## src/rtl/stage_mem_pkg.sv

```systemverilog
// Shared definitions for the memory-access stage.
//  - Operator encodings for the eight load/store operators (all other
//    operator values are non-memory operations).
//  - Stage FSM state type.
//  - Small decode helpers used by both the stage and the alignment unit.
package stage_mem_pkg;

  localparam logic [7:0] OP_LB  = 8'h20;
  localparam logic [7:0] OP_LH  = 8'h21;
  localparam logic [7:0] OP_LW  = 8'h23;
  localparam logic [7:0] OP_LBU = 8'h24;
  localparam logic [7:0] OP_LHU = 8'h25;
  localparam logic [7:0] OP_SB  = 8'h28;
  localparam logic [7:0] OP_SH  = 8'h29;
  localparam logic [7:0] OP_SW  = 8'h2B;

  typedef enum logic [1:0] {
    ST_IDLE   = 2'd0,
    ST_ACCESS = 2'd1,
    ST_DONE   = 2'd2
  } state_e;

  function automatic logic is_load(input logic [7:0] op);
    return (op == OP_LB) || (op == OP_LH) || (op == OP_LW) ||
           (op == OP_LBU) || (op == OP_LHU);
  endfunction

  function automatic logic is_store(input logic [7:0] op);
    return (op == OP_SB) || (op == OP_SH) || (op == OP_SW);
  endfunction

  function automatic logic is_mem_op(input logic [7:0] op);
    return is_load(op) || is_store(op);
  endfunction

  // Halfword ops need an even address, word ops a multiple of four.
  // Byte ops and non-memory ops are always considered aligned.
  function automatic logic is_aligned(input logic [7:0] op, input logic [1:0] lo);
    logic ok;
    ok = 1'b1;
    case (op)
      OP_LH, OP_LHU, OP_SH: ok = ~lo[0];
      OP_LW, OP_SW:         ok = (lo == 2'b00);
      default:              ok = 1'b1;
    endcase
    return ok;
  endfunction

endpackage

```

## src/rtl/stage_mem_align.sv

```systemverilog
// memory_align: combinational lane steering for the memory stage.
//  operator         in  8   latched operator
//  addr_lo          in  2   effective address bits [1:0]
//  store_data       in  32  rt value for stores
//  read_data        in  32  raw bus read word
//  byte_select      out 4   active byte lanes (bit i = byte offset i)
//  store_replicated out 32  store data replicated across lanes
//  load_extended    out 32  selected lane, sign/zero extended
//  misaligned       out 1   memory op whose address violates its size
module memory_align
  import stage_mem_pkg::*;
(
  input  logic [7:0]  operator,
  input  logic [1:0]  addr_lo,
  input  logic [31:0] store_data,
  input  logic [31:0] read_data,
  output logic [3:0]  byte_select,
  output logic [31:0] store_replicated,
  output logic [31:0] load_extended,
  output logic        misaligned
);

  logic [7:0]  rd_byte;
  logic [15:0] rd_half;

  always_comb begin
    case (addr_lo)
      2'd0:    rd_byte = read_data[7:0];
      2'd1:    rd_byte = read_data[15:8];
      2'd2:    rd_byte = read_data[23:16];
      default: rd_byte = read_data[31:24];
    endcase
    rd_half = addr_lo[1] ? read_data[31:16] : read_data[15:0];

    byte_select      = '0;
    store_replicated = '0;
    load_extended    = '0;
    case (operator)
      OP_LB: begin
        byte_select   = 4'b0001 << addr_lo;
        load_extended = {{24{rd_byte[7]}}, rd_byte};
      end
      OP_LBU: begin
        byte_select   = 4'b0001 << addr_lo;
        load_extended = {24'h0, rd_byte};
      end
      OP_LH: begin
        byte_select   = 4'b0011 << addr_lo;
        load_extended = {{16{rd_half[15]}}, rd_half};
      end
      OP_LHU: begin
        byte_select   = 4'b0011 << addr_lo;
        load_extended = {16'h0, rd_half};
      end
      OP_LW: begin
        byte_select   = 4'b1111;
        load_extended = read_data;
      end
      OP_SB: begin
        byte_select      = 4'b0001 << addr_lo;
        store_replicated = {4{store_data[7:0]}};
      end
      OP_SH: begin
        byte_select      = 4'b0011 << addr_lo;
        store_replicated = {2{store_data[15:0]}};
      end
      OP_SW: begin
        byte_select      = 4'b1111;
        store_replicated = store_data;
      end
      default: ;
    endcase

    misaligned = is_mem_op(operator) && !is_aligned(operator, addr_lo);
  end

endmodule

```

## src/rtl/stage_mem.sv

```systemverilog
// stage_mem: memory-access pipeline stage (owns the EX/MEM latch).
//  clock/reset                     rising-edge clock, async active-high reset
//  operator, register_write_*_,    EX/MEM inputs, captured whenever not stalled
//  store_data
//  stall_request                   holds EX/ID/IF while a bus access is pending
//  register_write_enable/address/  write-back triple to MEM/WB
//  data
//  bus_*                           single-outstanding req/ack data bus
//  memory_error                    1-cycle pulse on misalignment or timeout
module stage_mem
  import stage_mem_pkg::*;
#(
  parameter int unsigned TIMEOUT_CYCLES = 255
)
(
  input  logic        clock,
  input  logic        reset,
  input  logic [7:0]  operator,
  input  logic        register_write_enable_,
  input  logic [4:0]  register_write_address_,
  input  logic [31:0] register_write_data_,
  input  logic [31:0] store_data,
  output logic        stall_request,
  output logic        register_write_enable,
  output logic [4:0]  register_write_address,
  output logic [31:0] register_write_data,
  output logic        bus_request,
  output logic        bus_write,
  output logic [31:0] bus_address,
  output logic [3:0]  bus_byte_select,
  output logic [31:0] bus_data_write,
  input  logic [31:0] bus_data_read,
  input  logic        bus_ack,
  output logic        memory_error
);

  localparam logic [31:0] TIMEOUT_LAST =
    (TIMEOUT_CYCLES == 0) ? '0 : 32'(TIMEOUT_CYCLES - 1);

  state_e      state_q, state_d;
  logic [7:0]  op_q, op_d;
  logic        we_q, we_d;
  logic [4:0]  waddr_q, waddr_d;
  logic [31:0] data_q, data_d;
  logic [31:0] sdata_q, sdata_d;
  logic [31:0] rdata_q, rdata_d;
  logic [31:0] cnt_q, cnt_d;
  logic        abort_q, abort_d;

  logic [3:0]  al_byte_select;
  logic [31:0] al_store_data;
  logic [31:0] al_load_data;
  logic        al_misaligned;
  logic        in_access;
  logic        timeout_hit;

  memory_align u_align (
    .operator         (op_q),
    .addr_lo          (data_q[1:0]),
    .store_data       (sdata_q),
    .read_data        (bus_data_read),
    .byte_select      (al_byte_select),
    .store_replicated (al_store_data),
    .load_extended    (al_load_data),
    .misaligned       (al_misaligned)
  );

  assign in_access   = (state_q == ST_ACCESS);
  assign timeout_hit = (TIMEOUT_CYCLES != 0) && (cnt_q == TIMEOUT_LAST);

  always_comb begin
    state_d = state_q;
    op_d    = op_q;
    we_d    = we_q;
    waddr_d = waddr_q;
    data_d  = data_q;
    sdata_d = sdata_q;
    rdata_d = rdata_q;
    cnt_d   = cnt_q;
    abort_d = abort_q;
    case (state_q)
      ST_ACCESS: begin
        cnt_d = cnt_q + 32'd1;
        if (bus_ack) begin
          rdata_d = al_load_data;
          abort_d = 1'b0;
          state_d = ST_DONE;
        end else if (timeout_hit) begin
          abort_d = 1'b1;
          state_d = ST_DONE;
        end
      end
      default: begin
        // IDLE and DONE both release the stall, so the latch takes the next op.
        op_d    = operator;
        we_d    = register_write_enable_;
        waddr_d = register_write_address_;
        data_d  = register_write_data_;
        sdata_d = store_data;
        cnt_d   = '0;
        abort_d = 1'b0;
        state_d = (is_mem_op(operator) &&
                   is_aligned(operator, register_write_data_[1:0])) ? ST_ACCESS : ST_IDLE;
      end
    endcase
  end

  always_ff @(posedge clock or posedge reset) begin
    if (reset) begin
      state_q <= ST_IDLE;
      op_q    <= '0;
      we_q    <= 1'b0;
      waddr_q <= '0;
      data_q  <= '0;
      sdata_q <= '0;
      rdata_q <= '0;
      cnt_q   <= '0;
      abort_q <= 1'b0;
    end else begin
      state_q <= state_d;
      op_q    <= op_d;
      we_q    <= we_d;
      waddr_q <= waddr_d;
      data_q  <= data_d;
      sdata_q <= sdata_d;
      rdata_q <= rdata_d;
      cnt_q   <= cnt_d;
      abort_q <= abort_d;
    end
  end

  // All outputs derive from cleared state, so reset zeroes them immediately.
  always_comb begin
    stall_request   = in_access;
    bus_request     = in_access;
    bus_write       = in_access && is_store(op_q);
    bus_address     = in_access ? {data_q[31:2], 2'b00} : '0;
    bus_byte_select = in_access ? al_byte_select : '0;
    bus_data_write  = in_access ? al_store_data : '0;

    register_write_address = waddr_q;
    register_write_data    = data_q;
    register_write_enable  = 1'b0;
    memory_error           = 1'b0;
    case (state_q)
      ST_IDLE: begin
        register_write_enable = we_q && !is_mem_op(op_q);
        memory_error          = al_misaligned;
      end
      ST_DONE: begin
        register_write_enable = we_q && is_load(op_q) && !abort_q;
        memory_error          = abort_q;
        if (is_load(op_q)) begin
          register_write_data = rdata_q;
        end
      end
      default: ;
    endcase
  end

endmodule

```

## config.mk

```make
export PLATFORM = ihp-sg13g2
export DESIGN_NAME = stage_mem
export DESIGN_NICKNAME = d
export VERILOG_FILES = /design/src/rtl/stage_mem_pkg.sv /design/src/rtl/stage_mem_align.sv /design/src/rtl/stage_mem.sv
export SDC_FILE = /design/constraint.sdc
export NUM_CORES = 1
export LEC_CHECK = 0
export BUFFER_PORTS_ARGS = -buffer_cell sg13g2_buf_1
export CORE_ASPECT_RATIO = 1.5
export CORE_MARGIN = 35
export CORE_UTILIZATION = 40
export DETAILED_ROUTE_END_ITERATION = 6
export GPL_TIMING_DRIVEN = 0
export PLACE_DENSITY = 0.75
export SLEW_MARGIN = 40
export SYNTH_ARGS = -nofsm -noshare
export SYNTH_HDL_FRONTEND = slang
export SYNTH_SLANG_ARGS = --single-unit
```

## constraint.sdc

```tcl
create_clock -name clock -period 8.6 [get_ports clock]
set_input_delay 0.86 -clock clock [delete_from_list [all_inputs] [get_ports clock]]
set_output_delay 0.86 -clock clock [all_outputs]
set_load 0.05 [all_outputs]
```

==> flow_summary.toml, run 1 <==
[timing]
fin_crit_ps = 3194
finalMaxSlewViolations = 0
fin_worst_skew_ps = 7.469
drv_fanout = 1
tightest_slew_ps = 541.1
timing.slew.headroom_pct = 78.42
setup_violations = 0
finalHoldViolCount = 0
timing.final.crit_share_pct = 37.14
rsz0062_at_grt = "no"
clock.fmax_mhz = 313.1
fin_setup_tns_ps = 0

[yosys]
synth_area_mm2 = 0.01387
seq_area_frac_synth_pct = 51.24
yosysWarnings = 1
yosys.area.top_type = "dfrbpq_1"
synthFlopType = "dfrbpq_1"
syn_area_per_cell_um2 = 17.66
ys_ff_latch = 145
synthDistinctLibCells = 35
syn_inst = 785
synth_top_area_share_pct = 51.24
synth.area.top_cells = "dfrbpq_1, mux2_1, a22oi_1"

[floorplanning]
die_y_um = 298.0
io_pins = 223
dieArea_mm2 = 0.06617
die_w_um = 222.0
rows = 59
core_area_mm2 = 0.03383
initial_core_util_pct = 40.99
nWellTaps = 0

[global_route]
grt_pass1_vias = 7249
grt_pass1_wl_um = 57350
overflow = 0
grt_usage_pct = 7.916
antenna_found_initial = 0
grt_max_degree = 17

[final_layout]
drive_above_1_share_pct = 7.699
fillerInstances = 1875
nNetsFinal = 1243
fin_cells = 1143
layout_common_cells = "buf_1, dfrbpq_1, nor2_1, a22oi_1, mux2_1"
finish.instance_area_mm2 = 0.01759
area_growth_pct = 26.83
antenna_cells = 0
mostFrequentLayoutCell = "buf_1"

[clocking]
clock_latency_ps = 370
htree_levels = 5
cts_tree = "done"
clockRootBuffer = "buf_8"
cts_max_path_buffers = 3
clock-sinks = 145
cts_buffers = 49
postCtsSetupBuffers = 0
clk_pin_slew_ps = 30
cts-hold-fix-buffers = 0
ctsResizeCount = 0

[outcome]
violations = "max-fanout violations"
outcome = "finished, violations left"

[routing]
firstDrtPassIters = 5
wl_metal4_um = 2184
routed_wirelength_um = 40360
avgViaCountPerCell = 6.318
ant_nets = 0
route.detailed.drc = 0
dr_wl_metal3_um = 17330
drtIter0Drc = 549
metal2_length_um = 20830
wire_per_inst_um = 35.31
via_count = 7221

[power_and_ir_drop]
internal_power_w = 0.001603
swShare_pct = 18.89
power_frac_comb_pct = 8.5
leakage_nw = 1131
power.share.clock_pct = 40.8
ir_drop_v = 0.001684
cellPowerDensity_mw_per_mm2 = 112.5
p_sw_w = 0.0003737
p_seq_share_pct = 50.7

[flow_run]
cap_violations = 0

[worst_setup_path]
endpoint_kind = "output pin"
worst_setup_path_start_kind = "register"
worstSetupPathType = "register to output pin"
cp.arrival_ps = 2330
required_ps = 7740
cp_max_fo = 8

[place]
placed_area_mm2 = 0.01599
dp_hpwl_um = 32990
dp.cells = 1078
portBuffers = 220
place_congestion = 0.5586

[min_path]
hold_class = "register to register"
==> final cells by class <==
| cell class | instances | area (um2) | share of cell area [%] |
|---|---|---|---|
| Sequential cell | 145 | 7103 | 40.39 |
| Multi-Input combinational cell | 532 | 5810 | 33.04 |
| Timing Repair Buffer | 293 | 2126 | 12.09 |
| Clock buffer | 49 | 1504 | 8.553 |
| Buffer | 64 | 709.4 | 4.034 |
| Inverter | 43 | 235.9 | 1.341 |
| Clock inverter | 15 | 81.65 | 0.4643 |
| Tie cell | 2 | 14.52 | 0.08254 |
==> registers in the layout (all words and copies together) (netlist names) <==
name,count
abort_q,1
cnt_q,32
data_q,32
op_q,8
rdata_q,32
register_write_address,5
sdata_q,32
state_q,2
we_q,1
==> synthesized netlist by cell type (9+ instances only) <==
master    instances
a21o_1           32
nand3_1          21
o21ai_1          42
buf_8             9
and2_1           49
inv_1            42
mux2_1           62
nand2_1          60
nor2_1           76
xor2_1           25
a21oi_1          12
a22oi_1          70
dfrbpq_1        145
nor3_1            9
nor2b_1           9
nand4_1          17
buf_2            13
buf_1            36
==> metal layers <==
layer	vias up	track usage [%]	part of all wire [%]
Metal4	4	0.5117	5.4
Metal2	3447	19.92	52
Metal1	3542	-	-
Metal5	-	0	0.047
Metal3	228	12.01	43
==> stage by stage <==
| step | hold slack, ps | utilization [%] | power (W) | worst slack [ps] |
|---|---|---|---|---|
| finish | 304.5 | 51.98 | 0.001978 | 5406 |
| global route | 314.5 | 51.98 | 0.002034 | 5240 |
| CTS | 305.4 | 51.96 | 0.001980 | 5404 |
| detailed placement | 297.5 | 47.28 | 0.001176 | 5818 |
| global placement | 290.5 | 45.73 | 0.001175 | 4032 |
| floorplan | 279.0 | - | 0.001121 | 5059 |
==> power by group through the flow <==
stage          combinational, W  sequential, W  clock (W)
5_1_grt                0.000183        0.00101   0.000845
2_1_floorplan          0.000108        0.00101          0
3_5_place_dp           0.000168        0.00101          0
4_1_cts                0.000169        0.00100   0.000810
6_report               0.000169        0.00100   0.000807
3_3_place_gp           0.000158        0.00102          0
==> worst max-delay path, cell delays in order (launching register included) <==
cell and delay [ps]:
dfrbpq_1 180, buf_8 80, buf_1 160, nand2b_2 180
nor4_2 180, buf_1 260, and2_1 160, buf_8 100
buf_16 70, buf_1 160, a22oi_1 120, nor2_1 80
buf_1 240
==> worst paths after layout <==
check,startpoint,end,cells past startpoint,slack (ps)
max,op_q[2],bus_data_write[22],12,5410
min,rdata_q[26],rdata_q[26],2,300
max reg2reg,state_q[1],sdata_q[1],9,6730
min reg2reg,rdata_q[26],rdata_q[26],2,300
max in group asynchronous,reset,rdata_q[10],6,6710
min in group asynchronous,reset,cnt_q[31],3,960
==> cell families (layout without fill, tap and decap cells) <==
kind of cell              count (synthesis)  after routing  synth area share (%)
DFF                                     145            145                 51.24
xor gates and xnor gates                 31             31                 3.246
AOI/OAI and AO/OA                       156            156                 11.94
buffers and inverters                   107            464                 6.819
other                                     1              2               0.05235
and+or+nand+nor                         280            280                 17.89
muxes                                    65             65                 8.808
No activity file was read; power rests on OpenSTA's default activity.
==> run 2: changes to the inputs <==
- PLACE_DENSITY: 0.75 -> 0.77
- clock period: 8.6 -> 2.6 ns (I/O delays scaled with it)
==> flow_summary.toml, run 2 (synthesis gave the netlist of run 1 again) <==
[timing]
tightest_slew_ps = 558.6
setup_violations = 0
fin_setup_tns_ps = 0
timing.slew.headroom_pct = 77.72
clock.fmax_mhz = 411.4
timing.final.crit_share_pct = 93.48
fin_crit_ps = 2431
drv_fanout = 1
fin_worst_skew_ps = 9.138
finalHoldViolCount = 0
rsz0062_at_grt = "no"
finalMaxSlewViolations = 0

[routing]
via_count = 7330
drtIter0Drc = 532
routed_wirelength_um = 41080
wire_per_inst_um = 35.91
ant_nets = 0
avgViaCountPerCell = 6.407
route.detailed.drc = 0
firstDrtPassIters = 5

[final_layout]
drive_above_1_share_pct = 9.266
area_growth_pct = 27.15
final_core_util_pct = 52.12
mostFrequentLayoutCell = "buf_1"
nNetsFinal = 1244
fillerInstances = 1843
layout_common_cells = "buf_1, dfrbpq_1, nor2_1, a22oi_1, mux2_1"
antenna_cells = 0

[global_route]
antenna_found_initial = 0
grt_usage_pct = 8.013
grt_max_degree = 17
grt_pass1_vias = 7163
overflow = 0
grt_pass1_wl_um = 57870

[worst_setup_path]
path_common_cell = "buf_1"
slowest_stage = "nor3_1"
worstSetupPathType = "register to output pin"
r2r_slack_ps = 870
critical_path.top_delay_family = "buffers and inverters"
worstRegToRegCells = 9
worst_setup_path_start_kind = "register"
cp.arrival_ps = 2170
critPathBufInv = 8
cp_slowest_stage_delay_ps = 190
required_ps = 2340
cp_max_fo = 8
endpoint_kind = "output pin"
r2r-start = "state_q[1]"
r2r-end = "sdata_q[1]"
path_cells = "buf_8 > buf_1 > nor3_1 > nand4_1 > buf_1 > buf_4 > buf_1 > buf_2 > buf_1 > o21ai_1 > buf_2"

[clocking]
cts_buffers = 49
htree_levels = 5
clock_latency_ps = 370
clk_pin_slew_ps = 30
cts_max_path_buffers = 3
postCtsSetupBuffers = 0
cts-hold-fix-buffers = 0
clock-sinks = 145
cts_tree = "done"
clockRootBuffer = "buf_8"

[place]
place_congestion = 0.5575
portBuffers = 220
dp_hpwl_um = 33470

[floorplanning]
io_pins = 223
dieArea_mm2 = 0.06617
core_area_mm2 = 0.03383
initial_core_util_pct = 40.99
die_y_um = 298.0
rows = 59
die_w_um = 222.0
nWellTaps = 0

[outcome]
outcome = "finished, violations left"
violations = "max-fanout violations"

[power_and_ir_drop]
leakage_nw = 1139
ir_drop_v = 0.004374
totalPowerFinal_w = 0.006553
cellPowerDensity_mw_per_mm2 = 371.7

[min_path]
hold_class = "primary input to register"
min_from = "register_write_enable_"
min_to = "we_q"
worstHoldPathCells = 3

[flow_run]
cap_violations = 0
## run 2: area by class of cell
class,count,area [um2],area share (%)
timing repair buffer,294,2170,12.31
tie,2,14.52,0.08233
buffer,64,709.4,4.024
multi-input combinational,532,5810,32.95
clock inverter,15,81.65,0.4631
clock buffer,49,1504,8.531
sequential,145,7103,40.29
inverter,43,237.7,1.348
## run 2: what timing repair did
action	4_1_cts	5_1_grt
gates resized for setup	0	18
endpoints found under the hold margin	0	0
setup endpoints to repair	0	16
## run 2: worst max path at each step
| stage | from | endpoint | slack, ps | cells after the start |
|---|---|---|---|---|
| floorplan | reset | abort_q | 870 | 1 |
| global placement | reset | data_q[25] | 260 | 2 |
| detailed placement | op_q[2] | bus_data_write[27] | 410 | 12 |
| CTS | op_q[2] | bus_data_write[27] | 2 | 12 |
| global route | op_q[3] | register_write_data[27] | 4 | 11 |
| finish | op_q[3] | register_write_data[25] | 170 | 11 |
## run 2: stage by stage
step / hold slack (ps) / instance area, um2 / setup WS (ps) / cells
5_1_grt: 32.50 / 17630 / 3.967 / 1144
4_1_cts: 46.44 / 17590 / 1.598 / 1143
3_5_place_dp: 294.7 / 16000 / 414.2 / 1079
3_3_place_gp: 290.9 / 15470 / 255.8 / 1006
2_1_floorplan: 279.0 / 13870 / 869.6 / 786
6_report: 62.46 / 17630 / 169.5 / 1144
## run 2: where the power goes
part,switching (W),total [W],internal (W)
clock,0.000834,0.00267,0.00184
combinational,0.000356,0.000563,0.000206
sequential,0.0000571,0.00332,0.00326
total,0.00125,0.00655,0.00530
## run 2: per-layer routing
metal	wire [um]	track usage (%)
Metal2	21510	20.70
Metal3	16800	11.64
Metal4	2699	0.6218
Metal5	65	0
## run 2: worst register-to-register path, stage delays in order (launching register included)
cell      delay (ps)
dfrbpq_1         190
nand2b_1          90
buf_2            110
inv_1             80
buf_1            120
buf_1            250
buf_1            130
buf_1            190
buf_1            250
mux2_1           210
==> run 3: changes to the inputs <==
- CAP_MARGIN: unset -> 20
- CORE_ASPECT_RATIO: 1.5 -> 1.4
==> flow_summary.toml, run 3 (synthesis gave the netlist of run 1 again) <==
[worst_setup_path]
required_ps = 2340
cp_max_fo = 8
path_cells = "buf_8 > buf_1 > nor3_1 > nand4_1 > buf_1 > buf_4 > buf_1 > buf_2 > buf_1 > o21ai_1 > buf_2"
path_common_cell = "buf_1"
worst_setup_path_start_kind = "register"
slowest_stage = "nor3_1"
cp.arrival_ps = 2210
worstSetupPathType = "register to output pin"
cp_slowest_stage_delay_ps = 200
endpoint_kind = "output pin"
worstRegToRegCells = 8

[place]
dp_hpwl_um = 33110
place_congestion = 0.5601
placed_area_mm2 = 0.01601
portBuffers = 220

[global_route]
grt_pass1_vias = 7334
grt_max_degree = 17
overflow = 0
grt_pass1_wl_um = 58410
antenna_found_initial = 0
grt_usage_pct = 8.001

[min_path]
worstHoldPathCells = 2
hold_class = "primary input to register"

[timing]
setup_violations = 0
drv_fanout = 1
fin_crit_ps = 2469
timing.final.crit_share_pct = 94.97
finalHoldViolCount = 0
fin_worst_skew_ps = 10.01
hold_slack_ps = 58.31
tightest_slew_ps = 388.7
clock.fmax_mhz = 405.0
finalMaxSlewViolations = 0
timing.slew.headroom_pct = 84.50

[clocking]
clock-sinks = 145
cts-hold-fix-buffers = 0
clockRootBuffer = "buf_8"
clk_pin_slew_ps = 20
clock_latency_ps = 370
cts_tree = "done"
cts_max_path_buffers = 3
cts_buffers = 49
htree_levels = 5

[routing]
avgViaCountPerCell = 6.344
firstDrtPassIters = 5
routed_wirelength_um = 40870
ant_nets = 0
route.detailed.drc = 0
drtIter0Drc = 427
via_count = 7283
wire_per_inst_um = 35.60

[final_layout]
drive_above_1_share_pct = 9.321
final_core_util_pct = 52.21
area_growth_pct = 27.34
finish.instance_area_mm2 = 0.01766
layout_common_cells = "buf_1, dfrbpq_1, nor2_1, a22oi_1, mux2_1"
antenna_cells = 0
mostFrequentLayoutCell = "buf_1"
nNetsFinal = 1248

[floorplanning]
dieArea_mm2 = 0.06600
nWellTaps = 0
die_w_um = 227.4
initial_core_util_pct = 41.00
die_y_um = 290.3
rows = 57
core_area_mm2 = 0.03382
io_pins = 223

[power_and_ir_drop]
cellPowerDensity_mw_per_mm2 = 370.1
leakage_nw = 1128
ir_drop_v = 0.005260
p_seq_share_pct = 50.7
internal_power_w = 0.005305
power_frac_comb_pct = 8.7
p_sw_w = 0.001228
power.share.clock_pct = 40.6
swShare_pct = 18.79

[flow_run]
cap_violations = 0

[outcome]
violations = "max-fanout violations"
outcome = "finished, violations left"
[run 3: area by class of cell]
class                           count  area (um2)
Timing Repair Buffer              298        2195
Fill cell                        1882       16160
Sequential cell                   145        7103
Multi-Input combinational cell    532        5810
Clock inverter                     15       81.65
Tie cell                            2       14.52
Inverter                           43       237.7
Buffer                             64       709.4
Clock buffer                       49        1504
[run 3: path summary, 6_finish.rpt]
check                      slack (ps)                       to         from
min in group asynchronous         470                cnt_q[28]        reset
hold reg to reg                   300              rdata_q[18]  rdata_q[18]
setup reg to reg                  790               sdata_q[0]   state_q[1]
max in group asynchronous        1310                cnt_q[29]        reset
setup / recovery                  130  register_write_data[30]      op_q[3]
hold / removal                     60                  abort_q      bus_ack
[run 3: what timing repair did]
action,CTS,global route
endpoints found under the setup margin,0,17
resized for setup,0,17
setup buffers,0,4
[run 3: power by group through the flow]
stage	clock network [W]	logic, W	registers, W
after global routing	0.00277	0.000619	0.00333
after floorplan	0	0.000358	0.00333
after CTS	0.00267	0.000567	0.00331
after detailed placement	0	0.000561	0.00334
after global placement	0	0.000525	0.00334
final	0.00265	0.000568	0.00331
[run 3: through the flow]
step / setup TNS, ps / worst slack (ps) / cells / power [W]
after floorplan: 0 / 869.6 / 786 / 0.003693
after global placement: 0 / 281.5 / 1006 / 0.003868
after detailed placement: 0 / 419.7 / 1080 / 0.003896
after CTS: 0 / 11.42 / 1144 / 0.006549
after global routing: -7.336 / -7.336 / 1148 / 0.006714
final: 0 / 130.7 / 1148 / 0.006534
[run 3: per-layer routing]
layer,track usage (%),wire [um],up-vias
Metal5,0,31,-
Metal4,0.5156,2501,2
Metal1,-,-,3554
Metal3,12.24,17390,302
Metal2,20.03,20950,3425
[run 3: worst max-delay path: cells and delay by family (launching register included)]
family          cells  cell delay (ps)
buf+inv             8             1180
flops               1              180
compound gates      1              150
simple gates        2              340
